## src/rtl/voice_mixer_n.sv

```systemverilog
// N-voice sample mixer: gathers one sample per enabled voice, sums with saturation,
// applies a master arithmetic shift and emits one mixed sample with a valid pulse.
module voice_mixer_n #(
  parameter int NUM_VOICES   = 3,
  parameter int SAMPLE_WIDTH = 16,
  parameter int TIMEOUT      = 63
) (
  input  logic                               clk,
  input  logic                               reset,
  input  logic [NUM_VOICES-1:0]              voice_enable,
  input  logic [NUM_VOICES*SAMPLE_WIDTH-1:0] sample_in,
  input  logic [NUM_VOICES-1:0]              sample_ready,
  input  logic [2:0]                         master_shift,
  output logic [SAMPLE_WIDTH-1:0]            mix_out,
  output logic                               mix_valid,
  output logic                               timeout_flag,
  output logic [NUM_VOICES-1:0]              missing_mask,
  output logic                               overrun
);

  localparam int SW   = SAMPLE_WIDTH;
  localparam int SUMW = SW + $clog2(NUM_VOICES);
  localparam int TW   = $clog2(TIMEOUT + 1);
  localparam logic signed [SUMW-1:0] MAX_VAL = {{(SUMW-SW+1){1'b0}}, {(SW-1){1'b1}}};
  localparam logic signed [SUMW-1:0] MIN_VAL = {{(SUMW-SW+1){1'b1}}, {(SW-1){1'b0}}};

  typedef enum logic [1:0] {IDLE, COLLECT, SUM} state_t;

  state_t                 state_reg, state_next;
  logic [NUM_VOICES-1:0]  got_reg, got_next;
  logic [NUM_VOICES-1:0]  cap;
  logic [TW-1:0]          timer_reg, timer_next;
  logic                   to_reg, to_next;
  logic                   complete;
  logic signed [SW-1:0]   sample_reg [NUM_VOICES];
  logic signed [SUMW-1:0] contrib [NUM_VOICES];
  logic signed [SUMW-1:0] sum, shifted, sat;

  assign cap      = sample_ready & voice_enable;
  // Completion looks at this edge's captures too, so the last ready moves straight to SUM.
  assign complete = (((got_reg | cap) & voice_enable) == voice_enable) && (voice_enable != '0);

  always_ff @(posedge clk or posedge reset) begin
    if (reset) begin
      for (int i = 0; i < NUM_VOICES; i++) sample_reg[i] <= '0;
    end else begin
      for (int i = 0; i < NUM_VOICES; i++)
        if (cap[i]) sample_reg[i] <= sample_in[i*SW +: SW];
    end
  end

  generate
    for (genvar gi = 0; gi < NUM_VOICES; gi++) begin : g_contrib
      assign contrib[gi] = (got_reg[gi] & voice_enable[gi]) ? SUMW'(sample_reg[gi]) : '0;
    end
  endgenerate

  always_comb begin
    sum = '0;
    for (int i = 0; i < NUM_VOICES; i++) sum = sum + contrib[i];
    shifted = sum >>> master_shift;
    if (shifted > MAX_VAL)      sat = MAX_VAL;
    else if (shifted < MIN_VAL) sat = MIN_VAL;
    else                        sat = shifted;
  end

  always_comb begin
    state_next = state_reg;
    got_next   = got_reg;
    timer_next = timer_reg;
    to_next    = to_reg;
    case (state_reg)
      IDLE: begin
        got_next   = cap;
        timer_next = '0;
        to_next    = 1'b0;
        if (cap != '0) state_next = complete ? SUM : COLLECT;
      end
      COLLECT: begin
        got_next   = got_reg | cap;
        timer_next = timer_reg + 1'b1;
        if (voice_enable == '0) begin
          state_next = IDLE;
          got_next   = '0;
        end else if (complete) begin
          state_next = SUM;
        end else if (timer_reg == TW'(TIMEOUT - 1)) begin
          state_next = SUM;
          to_next    = 1'b1;
        end
      end
      SUM: begin
        // Readies landing during SUM open the next frame.
        got_next   = cap;
        timer_next = '0;
        to_next    = 1'b0;
        state_next = (cap != '0) ? COLLECT : IDLE;
      end
      default: state_next = IDLE;
    endcase
  end

  always_ff @(posedge clk or posedge reset) begin
    if (reset) begin
      state_reg    <= IDLE;
      got_reg      <= '0;
      timer_reg    <= '0;
      to_reg       <= 1'b0;
      mix_out      <= '0;
      mix_valid    <= 1'b0;
      timeout_flag <= 1'b0;
      missing_mask <= '0;
      overrun      <= 1'b0;
    end else begin
      state_reg    <= state_next;
      got_reg      <= got_next;
      timer_reg    <= timer_next;
      to_reg       <= to_next;
      mix_valid    <= (state_reg == SUM);
      timeout_flag <= (state_reg == SUM) && to_reg;
      overrun      <= (state_reg == COLLECT) && ((cap & got_reg) != '0);
      if (state_reg == SUM) begin
        mix_out      <= sat[SW-1:0];
        missing_mask <= voice_enable & ~got_reg;
      end
    end
  end

endmodule
```

## config.mk

```make
export PLATFORM = ihp-sg13g2
export DESIGN_NAME = voice_mixer_n
export DESIGN_NICKNAME = d
export VERILOG_FILES = /design/src/rtl/voice_mixer_n.sv
export SDC_FILE = /design/constraint.sdc
export NUM_CORES = 1
export LEC_CHECK = 0
export BUFFER_PORTS_ARGS = -buffer_cell sg13g2_buf_1
export CAP_MARGIN = 30
export CORE_MARGIN = 20
export CORE_UTILIZATION = 26
export DETAILED_ROUTE_END_ITERATION = 10
export GPL_ROUTABILITY_DRIVEN = 1
export HOLD_SLACK_MARGIN = 0.03
export PLACE_DENSITY = 0.49
export SYNTH_ARGS = -nofsm -noshare
export SYNTH_HDL_FRONTEND = slang
export SYNTH_SLANG_ARGS = --single-unit
```

## constraint.sdc

```tcl
create_clock -name clk -period 5.3 [get_ports clk]
set_input_delay 1.06 -clock clk [delete_from_list [all_inputs] [get_ports clk]]
set_output_delay 1.06 -clock clk [all_outputs]
set_load 0.05 [all_outputs]
```

Word level (Yosys, flattened, before mapping)
Index checks and enable logic that the tools add are counted.
W data, S select, Z words.
{ "op_classes": {"addsub": 3, "mul": 0, "div_mod_pow": 0, "n_lt_le_gt_ge": 2, "n_eq_ne": 9, "n_shift": 1, "n_mux": 19, "bitwise": 9, "reduce_logical": 12} }
{ "ops": {"columns": ["cell", "n"], "rows": [
  ["$mux W18", 3],
  ["$add A18 B18 Y18", 2],
  ["$mux W16", 2],
  ["$gt A18 B16 Y1 const B", 1],
  ["$lt A18 B16 Y1 const B", 1],
  ["$sshr A18 B3 Y18", 1],
  ["$and A3 B3 Y3", 4],
  ["$pmux W6 S2", 1],
  ["$mux W2", 5],
  ["$reduce_bool A3 Y1", 3],
  ["$ne A2 B2 Y1 const B", 4],
  ["$add A6 B1 Y6 const B", 1],
  ["$eq A6 B6 Y1 const B", 1],
  ["$pmux W2 S3", 1],
  ["$pmux W3 S2", 1],
  ["$mux W1", 4],
  ["$ne A4 B4 Y1 const B", 1],
  ["$reduce_and A4 Y1", 1],
  ["$and A1 B1 Y1", 3],
  ["$eq A3 B3 Y1", 1],
  ["$logic_and A1 B1 Y1", 3],
  ["$logic_not A3 Y1", 1],
  ["$mux W3", 1],
  ["$not A3 Y3", 1],
  ["8 further kinds", 8]
]} }
{ "totals": {"register_bits": 82, "latch_bits": 0, "ram_bits": 0, "romBits": 0, "inputBits": 59, "out_inout_bits": 22, "wordCells": 67, "mem_count": 0} }

Logic depth before layout (Yosys ltp)
Gate-level depths: netlist (run 1).
{ "logic_depth": {"depth_word": 8, "mapped_depth": 19, "depth_no_buf": 12} }

Least setup slack after synthesis (run 1)
Ideal clock, no wire load.
{ "synth_path": {"path_kind": "input to register", "start": "input voice_enable[1]", "end": "register mix_out[2]", "setup_time_ns": 0.135, "arrival_time_ns": 3.115, "required_time_ns": 5.165, "setup_slack_ns": 2.049, "path_stages": 17, "path_buffers": 5, "cell_sequence": "buf_4 nand3_1 xor2_1 xnor2_1 xnor2_1 a221oi_1 buf_4 a21o_1 a221oi_1 and4_1 a221oi_1 buf_2 or3_1 buf_8 nand2_2 buf_4 a221oi_1"} }
{ "synth_via": {"elab_chain_cells": 8, "word_cells_on_any_way": 9, "cone_classes": "2 x add/sub; 2 x order compare; 1 x shift; 3 x mux; 1 x bitwise"} }
{ "synth_rtl": {"columns": ["element", "line", "rtl"], "rows": [
  ["start: declaration", "10", "input logic [NUM_VOICES-1:0] voice_enable,"],
  ["$and A1 B1 Y1 *", "54", "assign contrib[gi] = (got_reg[gi] & voice_enable[gi]) ? SUMW'(sample_reg[gi]) : '0;"],
  ["$mux W18 *", "54", null],
  ["$add A18 B18 Y18 * (2 in series)", "60", "for (int i = 0; i < NUM_VOICES; i++) sum = sum + contrib[i];"],
  ["$sshr A18 B3 Y18 *", "61", "shifted = sum >>> master_shift;"],
  ["$lt A18 B16 Y1", "63", "else if (shifted < MIN_VAL) sat = MIN_VAL;"],
  ["$mux W16", "63", null],
  ["$mux W16 *", "62", "if (shifted > MAX_VAL) sat = MAX_VAL;"],
  ["end signal: assignment", "123", "mix_out <= sat[SW-1:0];"],
  ["end: declaration", "14", "output logic [SAMPLE_WIDTH-1:0] mix_out,"]
]} }
Mark *: on every way between the ends. The rest lies on a longest branch, timed or not.
A chain may end at the register's enable or synchronous reset.

Final worst setup path (run 1)
Ends and elaborated chain as after synthesis.

==> out/results.ini, run 1 <==
[die]
n_tap_cell=0
start_util_pct=26.74
die_w_um=261.2
num_rows=57
ios=81
die_y_um=261.2
fp.coreArea_mm2=0.04757
dieArea_mm2=0.06822

[sta]
setup_tns_ns=0
timing.final.crit_period_ns=4.127
fin_skew_ns=0.01157
maxSlewViolCount=0
timing.final.hold_violations=0
final.setup.worst_slack_ns=1.173
rsz0062_at_grt=no
setup_viol_count_final=0
drv_fanout=1
relSlewSlack_pct=82.64
worstMarginPinSlew_ns=0.4354
finalCritPeriodShare_pct=77.86
fmax_mhz=242.3

[clock_network]
postCtsSetupBuffers=0
ctsHoldBuffers=0
cts_buffers=17
clockBufferDepth=2
cts_resized=0
path_clk_slew_ns=0.03
cts_tree=built
cts_sinks=82
clock_latency_ns=0.31
cts-root-buf=buf_8
htree_levels=4

[place]
place.gp.congestion=0.5102
portBuffers=80
post-place-ws_ns=0.9379
dp_hpwl_mm=24.54

[drt]
drtIter0Drc=240
route.detailed.drc=0
vias=6581
drt_wl_total_mm=29.70
wl_metal2_mm=14.06
via_per_inst=6.695
wl_per_cell_um=30.21
dr_wl_metal3_mm=15.30
drt-pass1-iter-count=4
dr_wl_metal4_um=335
drtAntennaViolNets=0

[global_routing]
antenna_found_initial=0
grt_util_all_layers_pct=5.823
grt_start_max_net_pins=17
grt_pass1_vias=7125
grt_overflow=0
grt_pass1_wl_mm=46.39

[pwr]
swShare_pct=32.65
power.internal_mw=1.821
vdd_drop_max_mv=2.598
p_sw_uw=884.0
p_per_area_mw_per_mm2=196.1
clkPwrFrac_pct=25.4
seqPwrFrac_pct=40.9
p_leak_nw=2150
combPwrFrac_pct=33.7

[layout]
diodes=0
largest_reg_flops=48
drive_gt1_share_pct=3.255
multi_input_area_mm2=0.007782
fin_nets=1030
regArea_mm2=0.004017
n_fill_cell=3336
area_growth_pct=8.544

[outcome]
status=finished with violations
violations=fanout limit

[setup_path]
critical_path_buf_inv_count=4
slowest_stage=a221oi_1
cp-startpoint=voice_enable[1]
crit_chain=buf_1 -> buf_1 -> buf_1 -> nand3_1 -> xor2_1 -> xnor2_1 -> xnor2_1 -> a221oi_1 -> a21o_1 -> a21oi_1 -> nand4_1 -> a221oi_1 -> or3_1 -> nand2_2 -> buf_1 -> a221oi_1
crit_top_cell=buf_1
rr_startpoint=got_reg[0]
cp_max_fo=8
arrival_ns=4.29
critical_path.endpoint_type=flip-flop
required_ns=5.46
crit_type=primary input to flip-flop
critPathTopFamily=compound AO/OA/AOI/OAI gates
critPathMaxStageDelay_ns=0.43
critPathLaunchType=primary input

[logic_synthesis]
synth_comb_area_leader=simple AND/OR/NAND/NOR gates
synth_area_leaders=dfrbpq_1, mux2_1, nand2_1
synthMuxAreaShare_pct=10.77
avgSynthCellArea_um2=14.36
ys_seq_area_share_pct=31.58
syn-cell-area_mm2=0.01272
synth_top_area_share_pct=31.58
synth_seq_cells=82
ys.flop_type=dfrbpq_1
synthXorXnorAreaFrac_pct=7.075
syn-instance-count=886
synth-simple-area-share_pct=27.94
synth-compound-area-share_pct=15.38
yosysWarnings=1
synth_cell_types=35
syn-num-nets=945
synth_top_area_cell=dfrbpq_1

[run]
drv_cap=0

[hold_path]
worstHoldStart=to_reg
hp-class=flip-flop to flip-flop

[cells in the final DEF (no fill, tap or decap), drive strengths merged]
cell type / count
nand3b: 10
dfrbpq: 82
a21oi: 42
or3: 7
nor4: 13
and3: 18
or4: 5
nor2: 74
a21o: 25
nor2b: 4
o21ai: 42
nand3: 56
xor2: 23
mux4: 5
xnor2: 39
and4: 11
nor3: 26
buf: 156
a22oi: 29
a221oi: 38
inv: 46
mux2: 65
or2: 16
nand2: 88
nand2b: 13
and2: 31
nand4: 19
[kinds of logic (layout without fill, tap and decap cells)]
group	Yosys count	after routing
simple gates	391	391
compound gates	176	176
buf+inv	105	202
flops	82	82
mux	70	70
xor+xnor	62	62
[path summary, 6_finish.rpt]
kind | depth (start not counted) | endpoint | slack (ns)
hold reg to reg | 1 | timeout_flag | 0.28
setup reg to reg | 15 | mix_out[2] | 1.90
setup / recovery | 16 | mix_out[2] | 1.17
min in group asynchronous | 2 | sample_reg[26] | 1.01
max in group asynchronous | 6 | sample_reg[46] | 3.31
hold / removal | 1 | timeout_flag | 0.28
[Yosys cell counts (all sizes together), types with 23 or more instances]
master	count
xnor2	39
nand3	56
mux2	65
nor3	26
nor2	74
inv	32
a22oi	29
xor2	23
a21oi	42
o21ai	42
nand2	88
a21o	25
buf	73
a221oi	38
dfrbpq	82
and2	31
[power groups by stage]
stage	clock [mW]	sequential [mW]	combinational (mW)
6_report	0.688	1.11	0.913
3_3_place_gp	0	1.11	0.920
3_5_place_dp	0	1.12	0.918
5_1_grt	0.727	1.12	1.02
4_1_cts	0.701	1.11	0.920
2_1_floorplan	0	1.21	0.624
[metal layers]
layer	vias to the layer above	part of all wire [%]	track usage, %
Metal2	3068	47	12.62
Metal3	87	52	10.81
Metal5	-	0.013	0
Metal4	2	1.1	0
Metal1	3424	-	-
[metrics by stage]
step           total power, mW  instances  cell area [um2]  utilization, %  hold WS, ns
2_1_floorplan            1.833        886            12720               -       0.2544
3_3_place_gp             2.034        952            12980           27.29       0.2756
3_5_place_dp             2.035        952            12980           27.29       0.2789
4_1_cts                  2.732        983            13810           29.02       0.2872
5_1_grt                  2.866        983            13810           29.02       0.3013
6_report                 2.707        983            13810           29.02       0.2808
[layout make-up]
type                            count  share of cell area, %
Sequential cell                    82                  29.09
Multi-Input combinational cell    699                  56.36
Clock buffer                       17                  5.427
Inverter                           32                  1.261
Timing Repair Buffer              139                  7.306
Clock inverter                     14                 0.5519
Note: power is estimated with default switching activity, not from simulation.
==> run 2: changes to the inputs <==
--- a/config.mk
+++ b/config.mk
@@ -5,6 +5,7 @@
 export SDC_FILE = /design/constraint.sdc
 export NUM_CORES = 1
 export LEC_CHECK = 0
+export ABC_AREA = 1
 export BUFFER_PORTS_ARGS = -buffer_cell sg13g2_buf_1
 export CAP_MARGIN = 30
 export CORE_MARGIN = 20
@@ -12,7 +13,7 @@
 export DETAILED_ROUTE_END_ITERATION = 10
 export GPL_ROUTABILITY_DRIVEN = 1
 export HOLD_SLACK_MARGIN = 0.03
-export PLACE_DENSITY = 0.49
+export PLACE_DENSITY = 0.52
 export SYNTH_ARGS = -nofsm -noshare
 export SYNTH_HDL_FRONTEND = slang
 export SYNTH_SLANG_ARGS = --single-unit
==> constraint.sdc (replaced) <==
create_clock -name clk -period 3.3 [get_ports clk]
set_input_delay 0.66 -clock clk [delete_from_list [all_inputs] [get_ports clk]]
set_output_delay 0.66 -clock clk [all_outputs]
set_load 0.05 [all_outputs]
==> run 2 against run 1 <==
Against the previous run: the flow still finishes with violations (fanout limit); power rose by 42%; via count is 33% lower; global-route usage decreased by 0.84 points; critical path type unchanged.
==> out/results.ini, run 2 <==
[layout]
area_growth_pct=15.12
largest_reg_flops=48
final_cell_count_no_fill=796
regArea_mm2=0.004017
n_fill_cell=2454
final_cell_mix=nand2_1, buf_1, dfrbpq_1, inv_1, nor2_1
fin_nets=843
diodes=0
drive_gt1_share_pct=9.673
finalInstanceArea_mm2=0.01113
final_common_cell=nand2_1
multi_input_area_mm2=0.005030

[hold_path]
worstHoldStart=to_reg
whs_path_depth=2
min_to=timeout_flag
hp-class=flip-flop to flip-flop

[sta]
maxSlewViolCount=0
timing.final.hold_violations=0
worstMarginPinSlew_ns=0.3333
fmax_mhz=353.4
drv_fanout=1
fin_skew_ns=0.008218
relSlewSlack_pct=86.71
setup_viol_count_final=0
timing.final.crit_period_ns=2.830
rsz0062_at_grt=no
finalCritPeriodShare_pct=85.75
final.setup.worst_slack_ns=0.4704
setup_tns_ns=0

[clock_network]
ctsHoldBuffers=0
clock_latency_ns=0.31
path_clk_slew_ns=0.03
cts_sinks=82
cts_tree=built
cts-root-buf=buf_8
cts_resized=0
cts_buffers=17
clockBufferDepth=2
htree_levels=4
postCtsSetupBuffers=0

[logic_synthesis]
ys_seq_area_share_pct=41.54
syn-num-nets=728
ys.flop_type=dfrbpq_1
yosysMostFrequentCell=nand2_1
yosysWarnings=1
synth_seq_cells=82
synth_common_cells=nand2_1, dfrbpq_1, nor2_1, inv_1, a21oi_1
avgSynthCellArea_um2=14.46
synth_top_area_cell=dfrbpq_1
syn-instance-count=669
syn-cell-area_mm2=0.009671
synth_top_area_share_pct=41.54
synth_cell_types=30
synth_area_leaders=dfrbpq_1, nand2_1, mux2_1

[drt]
via_per_inst=5.530
dr_wl_metal4_um=224
drt-pass1-iter-count=4
wl_per_cell_um=24.42
drtAntennaViolNets=0
drt_wl_total_mm=19.44
route.detailed.drc=0
dr_wl_metal3_mm=8.942
drtIter0Drc=114
wl_metal2_mm=10.27
vias=4402

[setup_path]
arrival_ns=3.02
required_ns=3.49
critical_path.endpoint_type=flip-flop
reg2reg_slack_ns=0.67
crit_type=primary input to flip-flop
critPathMaxStageDelay_ns=0.17
crit_top_cell=nand2_2
rr_startpoint=got_reg[1]
slowest_stage=xnor2_1
critPathLaunchType=primary input
cp_max_fo=8
r2r-end=mix_out[2]
ff2ff_path_depth=26

[pwr]
power.total_mw=3.845
vdd_drop_max_mv=23.24
p_per_area_mw_per_mm2=345.4
p_leak_nw=1629

[die]
die_w_um=232.9
fp.coreArea_mm2=0.03638
ios=81
num_rows=50
die_y_um=232.9
n_tap_cell=0
start_util_pct=26.58
dieArea_mm2=0.05422

[global_routing]
grt_start_max_net_pins=17
grt_util_all_layers_pct=4.988
grt_pass1_wl_mm=30.40
grt_overflow=0
grt_pass1_vias=4707
antenna_found_initial=0

[place]
portBuffers=80
dp_hpwl_mm=16.27
place.gp.congestion=0.5035
place_area_mm2=0.01031
post-place-ws_ns=0.1327
place_inst=765

[outcome]
violations=fanout limit
status=finished with violations

[run]
drv_cap=0

[run 2: kinds of logic (layout without fill, tap and decap cells)]
kind of cell / Yosys count / in the layout / synth area share, %
muxes: 46 / 46 / 8.630
buffers and inverters: 86 / 213 / 6.454
xor gates and xnor gates: 42 / 42 / 6.304
DFF: 82 / 82 / 41.54
AOI/OAI and AO/OA: 94 / 94 / 9.680
and+or+nand+nor: 319 / 319 / 27.39
[run 2: routing by layer]
layer | track usage, % | part of all wire [%] | vias up
Metal1 | - | - | 2461
Metal2 | 12.04 | 53 | 1914
Metal3 | 8.299 | 46 | 27
Metal4 | 0 | 1.2 | 0
Metal5 | 0 | 0 | -
[run 2: worst max path at each step]
stage	from	end	slack (ns)
CTS	voice_enable[2]	mix_out[5]	0.44
global placement	voice_enable[2]	mix_out[10]	0.14
finish	voice_enable[2]	mix_out[1]	0.47
global route	voice_enable[2]	mix_out[4]	0.14
detailed placement	voice_enable[2]	mix_out[5]	0.13
floorplan	voice_enable[1]	mix_out[0]	0.50
[run 2: final cells by class]
type | instances | share of cell area, %
clock buffers | 17 | 6.731
clock inverters | 14 | 0.6845
inverters | 59 | 3.096
multi-input cells | 501 | 45.18
flip-flops and latches | 82 | 36.08
repair buffers | 123 | 8.230
[run 2: stage by stage]
| step | utilization [%] | hold WS, ns |
|---|---|---|
| finish | 30.60 | 0.2753 |
| global route | 30.60 | 0.2924 |
| CTS | 30.60 | 0.2761 |
| detailed placement | 28.33 | 0.2760 |
| global placement | 28.33 | 0.2781 |
| floorplan | - | 0.2545 |
[run 2: worst max-delay path, delay by kind of cell]
| family | cells | cell delay [ns] |
|---|---|---|
| AND/OR/NAND/NOR | 23 | 1.55 |
| XOR/XNOR | 3 | 0.43 |
| AO/OA/AOI/OAI | 1 | 0.06 |
| buffers and inverters | 3 | 0.29 |
[run 2: report_power, final]
group / internal, mW / switching (mW)
logic: 0.346 / 0.692
registers: 1.64 / 0.0843
clock network: 0.739 / 0.338
==> run 3: changes to the inputs <==
--- a/config.mk
+++ b/config.mk
@@ -5,15 +5,15 @@
 export SDC_FILE = /design/constraint.sdc
 export NUM_CORES = 1
 export LEC_CHECK = 0
-export ABC_AREA = 1
 export BUFFER_PORTS_ARGS = -buffer_cell sg13g2_buf_1
 export CAP_MARGIN = 30
 export CORE_MARGIN = 20
 export CORE_UTILIZATION = 26
+export CTS_CLUSTER_DIAMETER = 150
 export DETAILED_ROUTE_END_ITERATION = 10
 export GPL_ROUTABILITY_DRIVEN = 1
 export HOLD_SLACK_MARGIN = 0.03
-export PLACE_DENSITY = 0.52
+export PLACE_DENSITY = 0.51
 export SYNTH_ARGS = -nofsm -noshare
 export SYNTH_HDL_FRONTEND = slang
 export SYNTH_SLANG_ARGS = --single-unit
==> run 3 against run 2 <==
Against the previous run: the flow still finishes with violations (fanout limit); via count increased by 54%; power grew 15%; clock skew is 0.0042 ns higher; clock power about the same; cell area grew 28%; first-iteration DRC count grew to 2.6 times the previous value; maximum frequency down 6.1%; worst setup slack worse by 0.18 ns; sequential power up 3%; combinational power is 47% higher; global-route usage rose by 0.86 points; critical endpoint is now mix_out[11]; largest cell class unchanged; largest power group unchanged; highest routed layer unchanged.
==> out/results.ini, run 3 (synthesis gave the netlist of run 1 again) <==
[outcome]
status=finished with violations
violations=fanout limit

[pwr]
p_leak_nw=2143
vdd_drop_max_mv=5.044
p_per_area_mw_per_mm2=309.3

[hold_path]
hp-class=flip-flop to flip-flop
whs_path_depth=2

[place]
portBuffers=80
dp_hpwl_mm=24.98
place_inst=1004
place_area_mm2=0.01342
place.gp.congestion=0.5070

[layout]
area_growth_pct=12.00
fin_nets=1082
multi_input_area_mm2=0.007782
drive_gt1_share_pct=4.058
final_cell_mix=buf_1, nand2_1, dfrbpq_1, nor2_1, mux2_1
largest_reg_flops=48
final_cell_count_no_fill=1035
diodes=0
final_common_cell=buf_1
finalInstanceArea_mm2=0.01425
regArea_mm2=0.004017
n_fill_cell=3243

[clock_network]
clockBufferDepth=2
htree_levels=4
clock_latency_ns=0.31
path_clk_slew_ns=0.03
cts-root-buf=buf_8
cts_buffers=17
cts_resized=0
cts_sinks=82
postCtsSetupBuffers=0
ctsHoldBuffers=0
cts_tree=built

[drt]
wl_per_cell_um=29.05
drtAntennaViolNets=0
drt-pass1-iter-count=5
route.detailed.drc=0
vias=6782
drt_wl_total_mm=30.06
dr_wl_metal3_mm=15.26
via_per_inst=6.553
wl_metal2_mm=14.28
dr_wl_metal4_um=524
drtIter0Drc=300

[die]
n_tap_cell=0
die_y_um=261.2
die_w_um=261.2
num_rows=57
dieArea_mm2=0.06822
fp.coreArea_mm2=0.04757
start_util_pct=26.74
ios=81

[global_routing]
grt_pass1_wl_mm=46.43
grt_start_max_net_pins=17
grt_pass1_vias=7049
grt_overflow=0
grt_util_all_layers_pct=5.847
antenna_found_initial=0

[sta]
relSlewSlack_pct=85.98
rsz0062_at_grt=no
drv_fanout=1
maxSlewViolCount=0
fin_skew_ns=0.01240
timing.final.crit_period_ns=3.015
worstMarginPinSlew_ns=0.3516
finalCritPeriodShare_pct=91.35
fmax_mhz=331.7
setup_viol_count_final=0
timing.final.hold_violations=0

[setup_path]
critical_path.endpoint_type=flip-flop
crit_type=primary input to flip-flop
ff2ff_path_depth=15
required_ns=3.46
critPathLaunchType=primary input
cp_max_fo=7
arrival_ns=3.18

[run]
drv_cap=0

-- run 3: changes by cell type in the layout (fill, tap and decap cells not counted), moves of 14 or more --
| cell | previous run | this run |
|---|---|---|
| a21o_1 | 2 | 25 |
| a221oi_1 | 0 | 38 |
| a22oi_1 | 3 | 29 |
| and2_1 | 7 | 31 |
| buf_1 | 118 | 181 |
| inv_1 | 68 | 46 |
| mux2_1 | 46 | 65 |
| nand2_1 | 120 | 84 |
| nand2_2 | 34 | 4 |
| nand4_1 | 2 | 19 |
| nor3_1 | 7 | 26 |
| o21ai_1 | 28 | 42 |
| or2_1 | 0 | 16 |
| xnor2_1 | 20 | 39 |
-- run 3: worst max-delay path, cell delays in order --
cell and delay, ns:
buf_1 0.11, and2_1 0.28, buf_2 0.17, nand2_1 0.09, o21ai_1 0.27, xor2_1 0.16
nor4_1 0.19, o21ai_1 0.19, buf_1 0.17, and4_1 0.13, nor3_1 0.20, a221oi_1 0.16
o21ai_1 0.18, a22oi_1 0.10, a221oi_1 0.13
-- run 3: per-stage QoR --
stage	setup TNS [ns]	setup WS, ns	power [mW]	hold slack, ns	util (%)
after floorplan	0	0.4494	2.943	0.2544	-
after global placement	-0.004111	-0.004111	3.326	0.2737	28.21
after detailed placement	0	0.02079	3.334	0.2775	28.21
after CTS	0	0.3403	4.450	0.2865	29.95
after global routing	0	0.09500	4.682	0.3114	29.95
final	0	0.2854	4.406	0.2833	29.95
-- run 3: cell type report --
class	instances	area share, %
Clock buffer	17	5.260
Inverter	32	1.223
Multi-Input combinational cell	699	54.62
Clock inverter	14	0.5349
Sequential cell	82	28.20
Timing Repair Buffer	191	10.16
-- run 3: layer usage --
| layer | global-route usage [%] | vias up | part of all wire, % |
|---|---|---|---|
| Metal4 | 0 | 0 | 1.7 |
| Metal1 | - | 3527 | - |
| Metal2 | 12.81 | 3160 | 47 |
| Metal3 | 10.74 | 95 | 51 |
| Metal5 | 0 | - | 0 |
-- run 3: worst paths after layout --
path,slack (ns),end,from
min,0.28,missing_mask[2],missing_mask[2]
max reg2reg,0.44,mix_out[11],got_reg[1]
max,0.29,mix_out[11],voice_enable[2]
min reg2reg,0.28,missing_mask[2],missing_mask[2]
max in group asynchronous,1.87,sample_reg[5],reset
min in group asynchronous,0.88,timeout_flag,reset
-- run 3: power breakdown --
group	switching [mW]	total, mW	internal, mW
clock network	0.355	1.10	0.739
registers	0.117	1.78	1.66
logic	0.955	1.53	0.579
